===== config.mk =====
export PLATFORM = ihp-sg13g2
export DESIGN_NAME = gcd_host_sequencer_flat
export DESIGN_NICKNAME = d
export VERILOG_FILES = /design/src/rtl/gcd_host_sequencer_if.sv /design/src/rtl/gcd_host_sequencer.sv /design/src/flat_wrapper.sv
export SDC_FILE = /design/constraint.sdc
export NUM_CORES = 1
export LEC_CHECK = 0
export ABC_CLOCK_PERIOD_IN_PS = 1200
export BUFFER_PORTS_ARGS = -buffer_cell sg13g2_buf_2
export CAP_MARGIN = 10
export CORE_UTILIZATION = 45
export DETAILED_ROUTE_END_ITERATION = 10
export GPL_ROUTABILITY_DRIVEN = 0
export PLACE_DENSITY = 0.83
export SETUP_SLACK_MARGIN = 0.15
export SYNTH_ARGS = -nofsm -noshare
export SYNTH_HDL_FRONTEND = slang
export SYNTH_SLANG_ARGS = --single-unit

===== constraint.sdc =====
create_clock -name clk -period 1.2 [get_ports clk]
set_input_delay 0.24 -clock clk [delete_from_list [all_inputs] [get_ports clk]]
set_output_delay 0.24 -clock clk [all_outputs]
set_load 0.01 [all_outputs]

===== src/rtl/gcd_host_sequencer_if.sv =====
// Operand, core-load and result channels between the GCD host sequencer and its environment.
// master = sequencer side, slave = upstream/core/downstream side.
interface gcd_host_sequencer_if #(
    parameter int unsigned WIDTH = 16
);
    logic             op_valid;
    logic             op_ready;
    logic [WIDTH-1:0] op_a;
    logic [WIDTH-1:0] op_b;
    logic             start;
    logic [WIDTH-1:0] data_in;
    logic             done;
    logic [WIDTH-1:0] core_gcd;
    logic             res_valid;
    logic             res_ready;
    logic [WIDTH-1:0] res_gcd;
    logic             res_err;
    logic             busy;

    modport master (
        input  op_valid, op_a, op_b, done, core_gcd, res_ready,
        output op_ready, start, data_in, res_valid, res_gcd, res_err, busy
    );

    modport slave (
        output op_valid, op_a, op_b, done, core_gcd, res_ready,
        input  op_ready, start, data_in, res_valid, res_gcd, res_err, busy
    );
endinterface


===== src/rtl/gcd_host_sequencer.sv =====
// Host-side initiator for the serial-load GCD core: loads A then B, waits for done
// (with timeout), bypasses zero operands and presents the result on a valid/ready channel.
module gcd_host_sequencer #(
    parameter int unsigned WIDTH          = 16,
    parameter int unsigned TIMEOUT_CYCLES = 1023
) (
    input  logic                 clk,
    input  logic                 rst_n,
    gcd_host_sequencer_if.master bus
);
    localparam int unsigned CNT_W = (TIMEOUT_CYCLES > 2) ? $clog2(TIMEOUT_CYCLES) : 1;
    localparam logic [CNT_W-1:0] CNT_LAST = CNT_W'(TIMEOUT_CYCLES - 1);

    typedef enum logic [2:0] {
        S_IDLE,
        S_LOAD_A,
        S_LOAD_B,
        S_WAIT,
        S_HOLD
    } state_t;

    state_t           r_state,     w_state_nxt;
    logic             r_start,     w_start_nxt;
    logic [WIDTH-1:0] r_data_in,   w_data_in_nxt;
    logic             r_res_valid, w_res_valid_nxt;
    logic [WIDTH-1:0] r_res_gcd,   w_res_gcd_nxt;
    logic             r_res_err,   w_res_err_nxt;
    logic [CNT_W-1:0] r_cnt,       w_cnt_nxt;
    logic [WIDTH-1:0] r_op_b,      w_op_b_nxt;
    logic             w_zero_op;

    // A goes straight into the data_in register; only B needs its own holding register.
    assign w_zero_op = (bus.op_a == '0) || (bus.op_b == '0);

    always_ff @(posedge clk or negedge rst_n) begin
        if (!rst_n) begin
            r_state     <= S_IDLE;
            r_start     <= 1'b0;
            r_data_in   <= '0;
            r_res_valid <= 1'b0;
            r_res_gcd   <= '0;
            r_res_err   <= 1'b0;
            r_cnt       <= '0;
            r_op_b      <= '0;
        end else begin
            r_state     <= w_state_nxt;
            r_start     <= w_start_nxt;
            r_data_in   <= w_data_in_nxt;
            r_res_valid <= w_res_valid_nxt;
            r_res_gcd   <= w_res_gcd_nxt;
            r_res_err   <= w_res_err_nxt;
            r_cnt       <= w_cnt_nxt;
            r_op_b      <= w_op_b_nxt;
        end
    end

    always_comb begin
        w_state_nxt     = r_state;
        w_start_nxt     = 1'b0;
        w_data_in_nxt   = r_data_in;
        w_res_valid_nxt = r_res_valid;
        w_res_gcd_nxt   = r_res_gcd;
        w_res_err_nxt   = r_res_err;
        w_cnt_nxt       = r_cnt;
        w_op_b_nxt      = r_op_b;

        case (r_state)
            S_IDLE: begin
                if (bus.op_valid) begin
                    w_op_b_nxt = bus.op_b;
                    if (w_zero_op) begin
                        // gcd(0,x)=x and gcd(0,0)=0 without involving the core
                        w_state_nxt     = S_HOLD;
                        w_res_valid_nxt = 1'b1;
                        w_res_gcd_nxt   = bus.op_a | bus.op_b;
                        w_res_err_nxt   = 1'b0;
                    end else begin
                        w_state_nxt   = S_LOAD_A;
                        w_start_nxt   = 1'b1;
                        w_data_in_nxt = bus.op_a;
                    end
                end
            end
            S_LOAD_A: begin
                w_state_nxt   = S_LOAD_B;
                w_data_in_nxt = r_op_b;
            end
            S_LOAD_B: begin
                w_state_nxt = S_WAIT;
                w_cnt_nxt   = '0;
            end
            S_WAIT: begin
                if (bus.done) begin
                    w_state_nxt     = S_HOLD;
                    w_res_valid_nxt = 1'b1;
                    w_res_gcd_nxt   = bus.core_gcd;
                    w_res_err_nxt   = 1'b0;
                end else if (r_cnt == CNT_LAST) begin
                    w_state_nxt     = S_HOLD;
                    w_res_valid_nxt = 1'b1;
                    w_res_gcd_nxt   = '0;
                    w_res_err_nxt   = 1'b1;
                end else begin
                    w_cnt_nxt = r_cnt + CNT_W'(1);
                end
            end
            S_HOLD: begin
                if (bus.res_ready) begin
                    w_state_nxt     = S_IDLE;
                    w_res_valid_nxt = 1'b0;
                end
            end
            default: begin
                w_state_nxt = S_IDLE;
            end
        endcase
    end

    assign bus.op_ready  = (r_state == S_IDLE);
    assign bus.busy      = (r_state != S_IDLE);
    assign bus.start     = r_start;
    assign bus.data_in   = r_data_in;
    assign bus.res_valid = r_res_valid;
    assign bus.res_gcd   = r_res_gcd;
    assign bus.res_err   = r_res_err;
endmodule


===== src/flat_wrapper.sv =====
// flat-port wrapper written by rule: the top's interface ports become plain ports
module gcd_host_sequencer_flat 
#(
    parameter int unsigned WIDTH          = 16,
    parameter int unsigned TIMEOUT_CYCLES = 1023
)
  (clk, rst_n, bus_op_valid, bus_op_a, bus_op_b, bus_done, bus_core_gcd, bus_res_ready, bus_op_ready, bus_start, bus_data_in, bus_res_valid, bus_res_gcd, bus_res_err, bus_busy);
  gcd_host_sequencer_if #(.WIDTH(WIDTH)) bus_i ();
  input  logic clk;
  input  logic rst_n;
  input wire logic [$bits(bus_i.op_valid)-1:0] bus_op_valid;
  input wire logic [$bits(bus_i.op_a)-1:0] bus_op_a;
  input wire logic [$bits(bus_i.op_b)-1:0] bus_op_b;
  input wire logic [$bits(bus_i.done)-1:0] bus_done;
  input wire logic [$bits(bus_i.core_gcd)-1:0] bus_core_gcd;
  input wire logic [$bits(bus_i.res_ready)-1:0] bus_res_ready;
  output wire logic [$bits(bus_i.op_ready)-1:0] bus_op_ready;
  output wire logic [$bits(bus_i.start)-1:0] bus_start;
  output wire logic [$bits(bus_i.data_in)-1:0] bus_data_in;
  output wire logic [$bits(bus_i.res_valid)-1:0] bus_res_valid;
  output wire logic [$bits(bus_i.res_gcd)-1:0] bus_res_gcd;
  output wire logic [$bits(bus_i.res_err)-1:0] bus_res_err;
  output wire logic [$bits(bus_i.busy)-1:0] bus_busy;
  assign bus_i.op_valid = bus_op_valid;
  assign bus_i.op_a = bus_op_a;
  assign bus_i.op_b = bus_op_b;
  assign bus_i.done = bus_done;
  assign bus_i.core_gcd = bus_core_gcd;
  assign bus_i.res_ready = bus_res_ready;
  assign bus_op_ready = bus_i.op_ready;
  assign bus_start = bus_i.start;
  assign bus_data_in = bus_i.data_in;
  assign bus_res_valid = bus_i.res_valid;
  assign bus_res_gcd = bus_i.res_gcd;
  assign bus_res_err = bus_i.res_err;
  assign bus_busy = bus_i.busy;
  gcd_host_sequencer #(.WIDTH(WIDTH), .TIMEOUT_CYCLES(TIMEOUT_CYCLES)) u_core (.clk(clk), .rst_n(rst_n), .bus(bus_i));
endmodule

===== ihp-sg13g2_excerpts/config.mk =====
# From ihp-sg13g2/config.mk (excerpt)
# The design's config.mk overrides what is set with ?=.
export DONT_USE_CELLS += \
sg13g2_lgcp_1 \
sg13g2_sighold \
sg13g2_slgcp_1 \
sg13g2_dfrbp_2
export CORE_MARGIN ?= 17.5
export PLACE_DENSITY ?= 0.65
export MIN_ROUTING_LAYER    ?= Metal2
export MAX_ROUTING_LAYER    ?= Metal5

===== ihp-sg13g2_excerpts/tech.lef =====
# From ihp-sg13g2/lef/sg13g2_tech.lef (excerpt)
LAYER Metal2
  TYPE ROUTING ;
  DIRECTION VERTICAL ;
  PITCH 0.48 ;
  WIDTH 0.20 ;
END Metal2
LAYER Metal3
  TYPE ROUTING ;
  DIRECTION HORIZONTAL ;
  PITCH 0.42 ;
  WIDTH 0.20 ;
END Metal3
LAYER Metal4
  TYPE ROUTING ;
  DIRECTION VERTICAL ;
  PITCH 0.48 ;
  WIDTH 0.20 ;
END Metal4
LAYER Metal5
  TYPE ROUTING ;
  DIRECTION HORIZONTAL ;
  PITCH 0.42 ;
  WIDTH 0.20 ;
END Metal5
# From ihp-sg13g2/lef/sg13g2_stdcell.lef (excerpt)
SITE CoreSite
  CLASS CORE ;
  SIZE 0.48 BY 3.78 ;
END CoreSite

===== ihp-sg13g2_excerpts/setRC.tcl =====
# From ihp-sg13g2/setRC.tcl (excerpt)
# kohm/um and pF/um, for estimates until the routed wires are extracted.
set_layer_rc -layer Metal2 -resistance 2.53519E-03 -capacitance 1.69121E-04
set_layer_rc -layer Metal3 -resistance 1.54329E-03 -capacitance 1.82832E-04
set_layer_rc -layer Metal4 -resistance 6.31424E-04 -capacitance 1.66454E-04
set_layer_rc -layer Metal5 -resistance 6.84051E-04 -capacitance 8.57431E-05
set_wire_rc -signal -resistance 2.07259E-03 -capacitance 1.73072E-04
set_wire_rc -clock -resistance 2.48603E-03 -capacitance 1.44812E-04

===== ihp-sg13g2_excerpts/cells.lib =====
/* Excerpt of the cell library that the flow read, with its values unchanged. Cells: for some kinds
   of gate, the type with the most instances after synthesis of run 1. Some cells of the worst setup
   path after synthesis of run 1 are included. Delay tables are given for some arcs of that path.
   Where several tables fit an arc's edges, the slowest sets its delay; tables that set no delay on
   this path are left out. Everything else is left out. */
/* ihp-sg13g2/lib/sg13g2_stdcell_typ_1p20V_25C.lib */
library (sg13g2_stdcell_typ_1p20V_25C) {
  delay_model : table_lookup;
  capacitive_load_unit (1,pf);
  leakage_power_unit : "1pW";
  time_unit : "1ns";
  voltage_unit : "1V";
  input_threshold_pct_fall : 50;
  input_threshold_pct_rise : 50;
  nom_temperature : 25;
  nom_voltage : 1.2;
  output_threshold_pct_fall : 50;
  output_threshold_pct_rise : 50;
  slew_lower_threshold_pct_fall : 20;
  slew_lower_threshold_pct_rise : 20;
  slew_upper_threshold_pct_fall : 80;
  slew_upper_threshold_pct_rise : 80;
  operating_conditions (sg13g2_stdcell_typ_1p20V_25C) {
    process : 1;
    temperature : 25;
    voltage : 1.2;
  }
  lu_table_template (TIMING_DELAY_7x7ds1) {
    variable_1 : input_net_transition;
    variable_2 : total_output_net_capacitance;
  }
  cell (sg13g2_a21oi_1) {
    area : 9.072;
    cell_leakage_power : 114.477;
    pin (Y) {
      direction : "output";
      function : "!((A1*A2)+B1)";
    }
    pin (A1) {
      direction : "input";
      capacitance : 0.00301392;
    }
    pin (A2) {
      direction : "input";
      capacitance : 0.00304949;
    }
    pin (B1) {
      direction : "input";
      capacitance : 0.00287829;
    }
  }
  cell (sg13g2_a22oi_1) {
    area : 10.8486;
    pin (Y) {
      direction : "output";
      function : "!((A1*A2)+(B1*B2))";
      timing () {
        related_pin : "B2";
        timing_sense : negative_unate;
        timing_type : combinational;
        when : "(A1 * !A2)";
        cell_rise (TIMING_DELAY_7x7ds1) {
          index_1 ("0.0186, 0.0966, 0.174, 0.3294, 0.6408, 1.263, 2.5074");
          index_2 ("0.001, 0.0234, 0.039, 0.0648, 0.108, 0.18, 0.3");
          values ( \
            "0.0488768, 0.181292, 0.271338, 0.41983, 0.66821, 1.08206, 1.77091", \
            "0.0767183, 0.216653, 0.307048, 0.455959, 0.704842, 1.11851, 1.80894", \
            "0.0944001, 0.250369, 0.341671, 0.49049, 0.739276, 1.15394, 1.84245", \
            "0.118289, 0.310258, 0.410019, 0.563008, 0.81227, 1.22599, 1.91567", \
            "0.150558, 0.4019, 0.523683, 0.69707, 0.958837, 1.37604, 2.06512", \
            "0.191179, 0.527392, 0.684325, 0.902302, 1.20882, 1.66016, 2.35871", \
            "0.240286, 0.68933, 0.902984, 1.18863, 1.58235, 2.12844, 2.91052" \
          );
        }
      }
    }
    pin (A1) {
      direction : "input";
      capacitance : 0.00310361;
    }
    pin (A2) {
      direction : "input";
      capacitance : 0.00309569;
    }
    pin (B1) {
      direction : "input";
      capacitance : 0.00303787;
    }
    pin (B2) {
      direction : "input";
      capacitance : 0.00301539;
    }
  }
  cell (sg13g2_dfrbpq_1) {
    area : 48.9888;
    cell_leakage_power : 510.516;
    pin (Q) {
      direction : "output";
      function : "IQ";
    }
    pin (CLK) {
      direction : "input";
      capacitance : 0.00276968;
    }
    pin (D) {
      direction : "input";
      capacitance : 0.00141962;
    }
    pin (RESET_B) {
      direction : "input";
      capacitance : 0.00508666;
    }
    ff (IQ,IQN) {
      clear : "RESET_B'";
      clocked_on : "CLK";
      next_state : "D";
    }
  }
  cell (sg13g2_mux2_1) {
    area : 18.144;
    cell_leakage_power : 246.339;
    pin (X) {
      direction : "output";
      function : "(!S*A0)+(S*A1)";
      timing () {
        related_pin : "S";
        timing_sense : negative_unate;
        timing_type : combinational;
        when : "(A0 * !A1)";
        cell_rise (TIMING_DELAY_7x7ds1) {
          index_1 ("0.0186, 0.0966, 0.174, 0.3294, 0.6408, 1.263, 2.5074");
          index_2 ("0.001, 0.0234, 0.039, 0.0648, 0.108, 0.18, 0.3");
          values ( \
            "0.115562, 0.184804, 0.228487, 0.300162, 0.420002, 0.619189, 0.950864", \
            "0.148863, 0.218209, 0.261906, 0.333675, 0.453421, 0.652689, 0.984593", \
            "0.169573, 0.238893, 0.282511, 0.354227, 0.473924, 0.673092, 1.00505", \
            "0.198968, 0.268352, 0.312032, 0.383808, 0.503451, 0.702602, 1.03451", \
            "0.239616, 0.309238, 0.352924, 0.424786, 0.544443, 0.743686, 1.07545", \
            "0.291374, 0.361519, 0.405289, 0.477068, 0.596893, 0.796155, 1.12786", \
            "0.354329, 0.426147, 0.46997, 0.541779, 0.661602, 0.861093, 1.19323" \
          );
        }
      }
    }
    pin (A0) {
      direction : "input";
      capacitance : 0.00278055;
    }
    pin (A1) {
      direction : "input";
      capacitance : 0.00288461;
    }
    pin (S) {
      direction : "input";
      capacitance : 0.00505031;
    }
  }
  cell (sg13g2_nor2_1) {
    area : 7.2576;
    cell_leakage_power : 82.9235;
    pin (Y) {
      direction : "output";
      function : "!(A+B)";
    }
    pin (A) {
      direction : "input";
      capacitance : 0.00304068;
    }
    pin (B) {
      direction : "input";
      capacitance : 0.00291906;
    }
  }
  cell (sg13g2_o21ai_1) {
    area : 9.072;
    cell_leakage_power : 126.64;
    pin (Y) {
      direction : "output";
      function : "!((A1+A2)*B1)";
    }
    pin (A1) {
      direction : "input";
      capacitance : 0.00337155;
    }
    pin (A2) {
      direction : "input";
      capacitance : 0.0033406;
    }
    pin (B1) {
      direction : "input";
      capacitance : 0.00320963;
    }
  }
}

# == Word level (Yosys, flattened, before mapping) ==
# Cells that the tools add are included.
# classes
reduce_logical,15
add_sub_neg,1
n_bitwise,1
mux,30
eq_ne,12
# ops
op,n
$mux 16,6
$pmux 16 s2,2
$logic_not 16->1,2
$mux 10,2
$pmux 10 s2,1
$or 16x16->16,1
$mux 3,5
$pmux 3 s5,1
$mux 1,11
$add 10x1->10 const B,1
$eq 10x10->1 const B,1
$ne 2x2->1 const B,5
$reduce_and 3->1,3
$eq 3x2->1 const B,2
$reduce_bool 2->1,3
$reduce_bool 3->1,2
$reduce_and 5->1,1
$reduce_and 4->1,1
$eq 3x1->1 const B,1
$eq 3x3->1 const B,1
$logic_not 3->1,1
$ne 3x2->1 const B,1
$pmux 1 s3,1
$ne 2x1->1 const B,1
3 further kinds,3
# word_totals
in_bits,53
elab_cells,67
out_inout_bits,37
register_bits,64

# == Logic depth before layout (Yosys ltp) ==
# Gate-level depths: netlist of run 1.
# logic_depth
ltp_word,5
ltp_mapped,9
mapped_depth_nobuf,5

# == Worst setup path after synthesis of run 1 ==
# No wires, ideal clock.
# synth_timing
kind,flip-flop to flip-flop
startpoint,reg u_core.r_cnt[4]
endpoint,"reg u_core.r_res_gcd[0], in the netlist u_core.bus.res_gcd[0]"
t_required_ps,1082
n_path_buf,2
path_slack_ps,-36
setup_time_ps,118
t_arrival_ps,1118
synth_period_minus_slack_ps,1236
stages_incl_launch_ff,8
cell_sequence,dfrbpq_1 -> nand4_1 -> or4_1 -> a22oi_1 -> nand2b_1 -> buf_8 -> buf_8 -> mux2_1
# synth_between
elab_chain_len,3
# synth_lines
item,line,text
start: declaration,gcd_host_sequencer.sv:28,"logic [CNT_W-1:0] r_cnt, w_cnt_nxt;"
start signal: assignment,gcd_host_sequencer.sv:52,r_cnt <= w_cnt_nxt;
$eq 10x10->1,gcd_host_sequencer.sv:98,end else if (r_cnt == CNT_LAST) begin
$ne 3x2->1 (no line),-,
$reduce_and 4->1 (no line),-,
end signal: assignment,gcd_host_sequencer.sv:50,r_res_gcd <= w_res_gcd_nxt;
end: declaration,gcd_host_sequencer.sv:26,"logic [WIDTH-1:0] r_res_gcd, w_res_gcd_nxt;"
# No other way between the ends.
# A chain may end at the register's enable or synchronous reset.

# == Worst setup path after layout of run 1 ==
# layout_timing
startpoint,reg u_core.r_state[1]
endpoint,"reg u_core.r_data_in[15], in the netlist u_core.bus.data_in[15]"
# layout_between
elab_chain_len,3
elab_cells_between_ends,7
classes_between,eq/ne: 3; mux: 1; reduce/logical: 3
# layout_lines
item,line,text
start: declaration,gcd_host_sequencer.sv:22,"state_t r_state, w_state_nxt;"
start signal: assignment,gcd_host_sequencer.sv:46,r_state <= w_state_nxt;
$logic_not 3->1 or $eq 3x1->1 (tied branches),gcd_host_sequencer.sv:67,case (r_state)
$ne 2x2->1 (no line) or $reduce_bool 2->1 (tied branches),-,
$reduce_and 3->1 (no line),-,
end signal: assignment,gcd_host_sequencer.sv:48,r_data_in <= w_data_in_nxt;
end: declaration,gcd_host_sequencer.sv:24,"logic [WIDTH-1:0] r_data_in, w_data_in_nxt;"
# Several ways; a longest one is shown, not always the timed one.

# == The excerpt's cells in the synthesized netlist of run 1 ==
# synth_cells_by_type
cell,n,total_area_um2
dfrbpq_1,64,3135.3
a21oi_1,34,308.4
mux2_1,32,580.6
nor2_1,28,203.2
o21ai_1,22,199.6
a22oi_1,18,195.3
other types (22),95,934.4
all cells,293,5556.8

# == Slew, load and delay along the worst setup path after synthesis of run 1 ==
# No wires, ideal clock.
# synth_path_start
kind,flip-flop to flip-flop
launch_clock_arrival_ns,0.0000
# synth_arcs
cell,pins,edge_in_out,in_slew_ns,fanout,output_load_pF,cell_delay_ns,out_arrival_ns
dfrbpq_1,CLK->Q,rise->rise,0.0000,4,0.0148,0.1874,0.1874
nand4_1,B->Y,rise->fall,0.0700,4,0.0117,0.1753,0.3627
or4_1,A->X,fall->fall,0.1655,4,0.0116,0.2709,0.6336
a22oi_1,B2->Y,fall->rise,0.0699,1,0.0031,0.0803,0.7139
nand2b_1,B->Y,rise->fall,0.0764,1,0.0084,0.0895,0.8034
buf_8,A->X,fall->fall,0.0671,10,0.0535,0.1048,0.9082
buf_8,A->X,fall->fall,0.0367,10,0.0440,0.0869,0.9951
mux2_1,S->X,fall->rise,0.0324,1,0.0014,0.1227,1.1178
# synth_path_end
t_arrival_ns,1.1178
t_required_ns,1.0818
path_slack_ns,-0.0360

==> results of run 1 <==
==> metal layers <==
| metal | track usage | up-vias | share of wire |
|---|---|---|---|
| Metal1 | - | 1467 | - |
| Metal2 | 0.223 | 1283 | 0.57 |
| Metal3 | 0.119 | 76 | 0.39 |
| Metal4 | 0.00238 | 0 | 0.045 |
| Metal5 | 0 | - | 0 |
==> power groups by stage <==
stage / Combinational [W] / Clock [W] / Sequential, W
2_1_floorplan: 0.00151 / 0 / 0.00445
3_3_place_gp: 0.00229 / 0 / 0.00441
3_5_place_dp: 0.00236 / 0 / 0.00443
4_1_cts: 0.00264 / 0.00177 / 0.00440
5_1_grt: 0.00307 / 0.00186 / 0.00446
6_report: 0.00284 / 0.00175 / 0.00440
==> layout by cell type (no fill, tap or decap), types with 6 or more instances in the layout <==
master    instances
inv_1            20
xnor2_1           7
dfrbpq_2          6
nor2_1           27
a21oi_1          33
buf_2            99
o21ai_1          22
mux2_1           32
nand2_1           7
dfrbpq_1         58
a22oi_1          18
buf_1            86
buf_8            25
nor4_1            8
==> layout make-up <==
| type | count | area share |
|---|---|---|
| clock buffer | 31 | 0.0645 |
| inverter | 21 | 0.0152 |
| multi-input combinational | 191 | 0.282 |
| sequential | 64 | 0.411 |
| timing repair buffer | 185 | 0.227 |
==> worst max-delay path by stage <==
stage	slack (ns)	to	from	cells after the start
after floorplan	0.01	u_core.bus.data_in[10]	u_core.r_state[1]	9
after global placement	-0.18	u_core.bus.res_gcd[10]	bus_op_b[11]	8
after detailed placement	-0.21	u_core.bus.res_gcd[10]	bus_op_b[14]	7
after CTS	0.06	bus_op_ready	u_core.r_state[1]	4
after global routing	-0.06	u_core.bus.data_in[15]	u_core.r_state[1]	7
final	0.02	u_core.bus.data_in[15]	u_core.r_state[1]	7
==> flip-flops by register name, indices dropped and copies added (netlist names) <==
register / cells
u_core.bus.data_in: 16
u_core.bus.res_gcd: 16
u_core.r_op_b: 16
u_core.r_cnt: 10
u_core.r_state: 3
u_core.bus.res_err: 1
u_core.bus.res_valid: 1
u_core.bus.start: 1
==> cell families after synthesis <==
logic type / after synthesis
and+or+nand+nor: 76
DFF: 64
xor gates and xnor gates: 8
buffers and inverters: 38
AOI/OAI and AO/OA: 75
muxes: 32
==> what timing repair did <==
item	4_1_cts	5_1_grt
endpoints found under the setup margin	47	64
pin swaps	7	3
setup buffers	13	4
cloned	0	0
hold endpoints to repair	0	0
gates resized for setup	19	20
==> worst max-delay path: cells and delay by family, from the launching register on <==
kind	cells	cell delay, ns
simple gates	4	0.58
flops	1	0.20
buf+inv	2	0.23
compound gates	1	0.06
==> through the flow <==
stage | hold WS [ns] | TNS, ns | total power [W] | std cells | cell area (um2)
after floorplan | 0.275 | 0 | 0.00596 | 293 | 5590
after global routing | 0.100 | -0.701 | 0.00940 | 492 | 7650
after global placement | 0.288 | -5.46 | 0.00670 | 444 | 6790
after detailed placement | 0.288 | -6.54 | 0.00679 | 444 | 6790
after CTS | 0.104 | 0 | 0.00881 | 488 | 7500
final | 0.121 | 0 | 0.00899 | 492 | 7650
==> flow_summary.json, run 1 <==
{
  "clock_sinks": 64,
  "yosysMostFrequentCell": "dfrbpq_1",
  "nets": 533,
  "worstHoldPathCells": 2,
  "max_slew_margin": 0.895,
  "die_w_um": 146,
  "place_hpwl_mm": 10.0,
  "seqPwrFrac": 0.489,
  "r2r_slack_ns": 0.02,
  "die_h_um": 146,
  "root_buffer": "buf_4",
  "synth_comb_area_leader": "compound AO/OA/AOI/OAI gates",
  "reg2reg_from": "u_core.r_state[1]",
  "die-area_um2": 21400,
  "vdd_drop_max_mv": 9.62,
  "path_cells": "nor3_2, buf_1, nand2_2, nor3_2, or2_1, buf_8, o21ai_1",
  "wl_per_cell_um": 26.5,
  "avgSynthCellArea_um2": 19.0,
  "grt_pass1_vias": 2846,
  "wl_metal2_mm": 7.40,
  "drive_gt1_frac": 0.301,
  "cpMostUsedCell": "nor3_2",
  "grt_remaining_overflow": 0,
  "grtUsageTotal": 0.0827,
  "ys_seq_elements": 64,
  "worst_pin_slew_ns": 0.264,
  "powerDensity_nw_per_um2": 1170,
  "synth_area_leaders": "dfrbpq_1 56%, mux2_1 10%, a21oi_1 5.6%",
  "clock_path_buffers": 2,
  "cp.arrival_ns": 1.39,
  "cts_buffers": 17,
  "multi_input_area_um2": 2160,
  "dr.pass1.iters": 4,
  "critPathCaptureType": "flip-flop",
  "leakage_nw": 339,
  "seq_area_um2": 3150,
  "status": "complete, but fails checks",
  "p_int_w": 0.00680,
  "via_count": 2826,
  "place_ws_ns": -0.212,
  "synth_simple_gate_area_frac": 0.124,
  "synth_xor_area_frac": 0.0209,
  "tritoncts": "done",
  "violations": "max-fanout violations",
  "drv_cap": 0,
  "critPathSlowestCell": "dfrbpq_2",
  "syn-num-nets": 346,
  "r2r_cells": 7,
  "taps": 0,
  "portBuffers": 89,
  "path_clk_slew_ns": 0.03,
  "netlist_instances": 293,
  "slowest_delay_ns": 0.20,
  "htree_levels": 4,
  "switching_power_w": 0.00218,
  "postCtsHoldBufs": 0,
  "skew_ns": 0.00805,
  "required_ns": 1.41,
  "drv_fanout": 1,
  "p_sw_frac": 0.243,
  "setup_viol": 0,
  "grt_max_degree": 17,
  "ys.flop_type": "dfrbpq_1",
  "route.metal3.wl_mm": 5.07,
  "antenna_found_initial": 0,
  "core_um2": 12100,
  "fin_crit_ns": 1.18,
  "n_fill_cell": 581,
  "fmax_mhz": 850,
  "drv_slew": 0,
  "antenna_violating_nets_post_route": 0,
  "r2r_end": "u_core.bus.data_in[15]",
  "path_max_fanout": 8,
  "final.period_utilization": 0.981,
  "clk_latency_ns": 0.34,
  "vias_per_cell": 5.74,
  "hp-start": "bus_op_b[4]",
  "rsz0062_at_grt": "yes",
  "synthTopCellsByCount": "64 x dfrbpq_1, 34 x a21oi_1, 32 x mux2_1",
  "hold_violations": 0,
  "rows": 29,
  "wl_metal4_um": 588,
  "synthMuxAreaShare": 0.104,
  "synthDistinctLibCells": 28,
  "startpoint_type": "flip-flop",
  "clockPowerShare": 0.195,
  "worst-setup-path-type": "flip-flop to flip-flop",
  "min_to": "u_core.r_op_b[4]",
  "start_util": 0.459,
  "synth_compound_gate_area_share": 0.129,
  "synth_top_area_share": 0.564,
  "grt_pass1_wl_mm": 19.3,
  "drtIter0Drc": 183,
  "power.share.combinational": 0.316,
  "syn_area_um2": 5560,
  "ios": 90,
  "antenna_cells": 0,
  "ys_seq_area_frac": 0.564,
  "area_growth_pct": 37.7,
  "drc": 0,
  "synth_area_leader_cell": "dfrbpq_1",
  "drt-total-wl_mm": 13.1,
  "yosysWarnings": 1,
  "utilization": 0.632,
  "hold_class": "input port to flip-flop",
  "fin_ws_ns": 0.0233
}
Note: power is estimated with default switching activity, not from simulation.
==> run 2: changes to the inputs <==
Settings changed: BUFFER_PORTS_ARGS -buffer_cell sg13g2_buf_2 to not set, DONT_BUFFER_PORTS set to 1, PLACE_DENSITY 0.83 to 0.74.
==> flow_summary.json, run 2 (synthesized netlist as in run 1, its figures left out) <==
{
  "status": "complete, but fails checks",
  "violations": "max-fanout violations, negative setup slack",
  "taps": 0,
  "layout_commonest_cell": "dfrbpq_1",
  "antenna_violating_nets_post_route": 0,
  "seq_area_um2": 3140,
  "required_ns": 1.41,
  "rsz0062_at_grt": "yes",
  "rows": 29,
  "wl_metal2_mm": 6.74,
  "drv_cap": 0,
  "slowest_delay_ns": 0.24,
  "nets": 414,
  "final.period_utilization": 1.02,
  "antenna_found_initial": 0,
  "highest-signal-layer": "Metal4",
  "n_fill_cell": 605,
  "clock_sinks": 64,
  "fmax_mhz": 816,
  "htree_levels": 4,
  "critPathTopFamily": "simple AND/OR/NAND/NOR gates",
  "area_growth_pct": 22.2,
  "utilization": 0.561,
  "tritoncts": "done",
  "cp.arrival_ns": 1.43,
  "fin_ws_ns": -0.0257,
  "startpoint_type": "flip-flop",
  "drv_fanout": 1,
  "place_hpwl_mm": 8.56,
  "grtUsageTotal": 0.0739,
  "die-area_um2": 21400,
  "worst-setup-path-type": "flip-flop to flip-flop",
  "route.metal3.wl_mm": 4.82,
  "core_um2": 12100,
  "via_count": 2413,
  "postCtsHoldBufs": 0,
  "path_max_fanout": 8,
  "final_cell_mix": "59 x dfrbpq_1, 48 x buf_1, 33 x a21oi_1",
  "grt_pass1_wl_mm": 17.3,
  "die_h_um": 146,
  "start_util": 0.459,
  "wl_metal4_um": 248,
  "path_cells": "nand4_1, or4_1, a22oi_1, nand2b_1, buf_2, buf_8, mux2_1",
  "vdd_drop_max_mv": 34.8,
  "drc": 0,
  "fin_crit_ns": 1.23,
  "critPathCaptureType": "flip-flop",
  "wl_per_cell_um": 31.6,
  "total_power_w": 0.00883,
  "hold_class": "input port to async pin",
  "clock_path_buffers": 2,
  "critPathSlowestCell": "or4_1",
  "drv_slew": 0,
  "grt_remaining_overflow": 0,
  "leakage_nw": 388,
  "drive_gt1_frac": 0.190,
  "powerDensity_nw_per_um2": 1300,
  "grt_max_degree": 65,
  "worst-path-buf-inv": 2,
  "vias_per_cell": 6.47,
  "portBuffers": 0,
  "root_buffer": "buf_4",
  "setup_viol": 16,
  "antenna_cells": 0,
  "worst_pin_slew_ns": 0.300,
  "hold_ws_ns": 0.0132,
  "drt-total-wl_mm": 11.8,
  "multi_input_area_um2": 2180,
  "die_w_um": 146,
  "skew_ns": 0.00555,
  "grt_pass1_vias": 2491,
  "max_slew_margin": 0.881,
  "cts_buffers": 17,
  "ios": 90,
  "hold_violations": 0,
  "clk_latency_ns": 0.33,
  "path_clk_slew_ns": 0.03,
  "drtIter0Drc": 226,
  "dr.pass1.iters": 4,
  "place_ws_ns": -0.193
}
## run 2: what timing repair did
action,CTS,global route
setup endpoints to repair,53,64
pin swaps,11,25
setup buffers,16,12
resized for setup,29,30
hold endpoints to repair,0,0
## run 2: layout make-up
| class | instances | share of cell area |
|---|---|---|
| inverter | 21 | 0.0176 |
| clock buffer | 31 | 0.0726 |
| sequential | 64 | 0.463 |
| multi-input combinational | 191 | 0.321 |
| timing repair buffer | 66 | 0.126 |
## run 2: worst paths after layout
path,slack (ns),endpoint,start,depth (start not counted)
worst min register to register,0.31,u_core.r_cnt[9],u_core.r_cnt[9],2
max in group asynchronous,1.13,u_core.r_op_b[1],rst_n,0
worst max register to register,-0.03,u_core.bus.res_gcd[6],u_core.r_cnt[3],7
worst max-delay path,-0.03,u_core.bus.res_gcd[6],u_core.r_cnt[3],7
min in group clk,0.04,u_core.r_op_b[9],bus_op_b[9],1
worst min-delay path,0.01,u_core.r_cnt[4],rst_n,0
## run 2: per-layer routing
metal	global-route usage	vias up
Metal3	0.110	51
Metal5	0	-
Metal4	0	0
Metal2	0.196	1130
Metal1	-	1232
## run 2: stage by stage
stage               instance area, um2  setup TNS [ns]  instances
floorplan                         5590               0        293
global placement                  5700           -3.03        314
detailed placement                5700           -3.60        314
CTS                               6480               0        361
global route                      6790           -2.21        373
finish                            6790          -0.245        373
## run 2: power by group
| group | internal (W) | switching, W |
|---|---|---|
| Combinational | 0.00148 | 0.00102 |
| Sequential | 0.00410 | 0.000471 |
| Clock | 0.00113 | 0.000617 |
| Total | 0.00672 | 0.00211 |
==> run 3: changes to the inputs <==
--- a/config.mk
+++ b/config.mk
@@ -6,11 +6,11 @@
 export NUM_CORES = 1
 export LEC_CHECK = 0
-export ABC_CLOCK_PERIOD_IN_PS = 1200
+export ABC_CLOCK_PERIOD_IN_PS = 1400
 export CAP_MARGIN = 10
-export CORE_UTILIZATION = 45
+export CORE_UTILIZATION = 25
 export DETAILED_ROUTE_END_ITERATION = 10
 export DONT_BUFFER_PORTS = 1
 export GPL_ROUTABILITY_DRIVEN = 0
-export PLACE_DENSITY = 0.74
+export PLACE_DENSITY = 0.48
 export SETUP_SLACK_MARGIN = 0.15
 export SYNTH_ARGS = -nofsm -noshare
==> constraint.sdc (replaced) <==
create_clock -name clk -period 1.4 [get_ports clk]
set_input_delay 0.28 -clock clk [delete_from_list [all_inputs] [get_ports clk]]
set_output_delay 0.28 -clock clk [all_outputs]
set_load 0.005 [all_outputs]
==> flow_summary.json, run 3 (synthesized netlist as in run 1, its figures left out) <==
{
  "status": "complete, but fails checks",
  "violations": "max-fanout violations",
  "max_slew_margin": 0.896,
  "taps": 0,
  "drtIter0Drc": 64,
  "drv_fanout": 1,
  "antenna_cells": 0,
  "die_w_um": 184,
  "cts_buffers": 17,
  "drt-total-wl_mm": 12.4,
  "path_clk_slew_ns": 0.03,
  "die_h_um": 184,
  "grt_pass1_wl_mm": 18.0,
  "area_growth_pct": 19.0,
  "wl_metal4_um": 46,
  "total_power_w": 0.00785,
  "ios": 90,
  "antenna_violating_nets_post_route": 0,
  "fin_crit_ns": 1.23,
  "powerDensity_nw_per_um2": 1190,
  "start_util": 0.253,
  "cp.arrival_ns": 1.41,
  "drv_slew": 0,
  "rows": 39,
  "finalNonFillerCells": 338,
  "fmax_mhz": 813,
  "route.metal3.wl_mm": 5.62,
  "core_um2": 21900,
  "vdd_drop_max_mv": 6.79,
  "grtUsageTotal": 0.0503,
  "hold_ws_ns": 0.0942,
  "setup_viol": 0,
  "worst_pin_slew_ns": 0.260,
  "tritoncts": "done",
  "drv_cap": 0,
  "highest-signal-layer": "Metal4",
  "clock_sinks": 64,
  "dr.pass1.iters": 4,
  "place_hpwl_mm": 9.69,
  "die-area_um2": 33900,
  "postCtsHoldBufs": 0,
  "nets": 393,
  "utilization": 0.301,
  "r2r_slack_ns": 0.17,
  "hold_class": "input port to async pin",
  "n_fill_cell": 1427,
  "r2r_cells": 7,
  "path_max_fanout": 8,
  "hold_violations": 0,
  "vias_per_cell": 6.57,
  "wl_per_cell_um": 36.6,
  "rsz0062_at_grt": "yes",
  "layout_commonest_cell": "dfrbpq_1",
  "grt_pass1_vias": 2423,
  "drc": 0,
  "worst-setup-path-type": "flip-flop to flip-flop",
  "final_cell_mix": "57 x dfrbpq_1, 33 x a21oi_1, 33 x buf_1",
  "final.period_utilization": 0.879,
  "reg2reg_from": "u_core.r_cnt[3]",
  "drive_gt1_frac": 0.127,
  "grt_max_degree": 65,
  "via_count": 2222,
  "r2r_end": "u_core.bus.res_gcd[2]",
  "clock_path_buffers": 2,
  "leakage_nw": 1000,
  "required_ns": 1.58,
  "grt_remaining_overflow": 0,
  "root_buffer": "buf_8",
  "critPathCaptureType": "flip-flop",
  "portBuffers": 0,
  "design_area_um2": 6610,
  "skew_ns": 0.0149,
  "antenna_found_initial": 0,
  "wl_metal2_mm": 6.72,
  "clk_latency_ns": 0.30,
  "htree_levels": 4,
  "startpoint_type": "flip-flop",
  "place_inst": 307,
  "placed_area_um2": 5630
}
-- run 3: per-stage QoR --
step | setup TNS, ns | setup WS, ns
global route | 0 | 0.0534
global placement | -3.30 | -0.128
finish | 0 | 0.170
floorplan | 0 | 0.164
detailed placement | -3.07 | -0.140
CTS | 0 | 0.155
-- run 3: layout make-up --
cell class | instances | area [um2] | area share
Multi-Input combinational cell | 191 | 2140 | 0.323
Timing Repair Buffer | 45 | 463 | 0.0700
Clock buffer | 17 | 749 | 0.113
Sequential cell | 64 | 3150 | 0.476
Inverter | 21 | 114 | 0.0173
-- run 3: timing repair --
item	CTS	global route
setup buffers	3	11
pin swaps	4	6
endpoints found under the setup margin	29	39
resized for setup	3	17
-- run 3: metal layers --
metal   vias up  track usage
Metal3       12       0.0833
Metal2     1041        0.122
Metal5        -            0
Metal1     1169            -
Metal4        0            0
-- run 3: how the worst max path moves through the flow --
stage	to	slack, ns	depth (start not counted)	from
2_1_floorplan	u_core.bus.res_gcd[0]	0.16	7	u_core.r_cnt[4]
3_3_place_gp	u_core.bus.res_gcd[8]	-0.13	6	bus_op_a[11]
3_5_place_dp	u_core.bus.res_gcd[12]	-0.14	6	bus_op_a[11]
4_1_cts	u_core.bus.res_gcd[7]	0.15	7	u_core.r_cnt[3]
5_1_grt	u_core.bus.res_gcd[7]	0.05	7	u_core.r_cnt[4]
6_report	u_core.bus.res_gcd[2]	0.17	7	u_core.r_cnt[3]
-- run 3: where the power goes --
group	switching [W]	internal, W	total, W
clock network	0.000640	0.00171	0.00235
registers	0.000347	0.00352	0.00387
logic	0.000709	0.000930	0.00164
-- run 3: worst max-delay path: stages (launching register included) --
cell	delay, ns
dfrbpq_2	0.19
nand4_1	0.15
or4_1	0.23
a22oi_1	0.11
nand2b_1	0.10
buf_8	0.11
buf_8	0.09
mux2_1	0.13
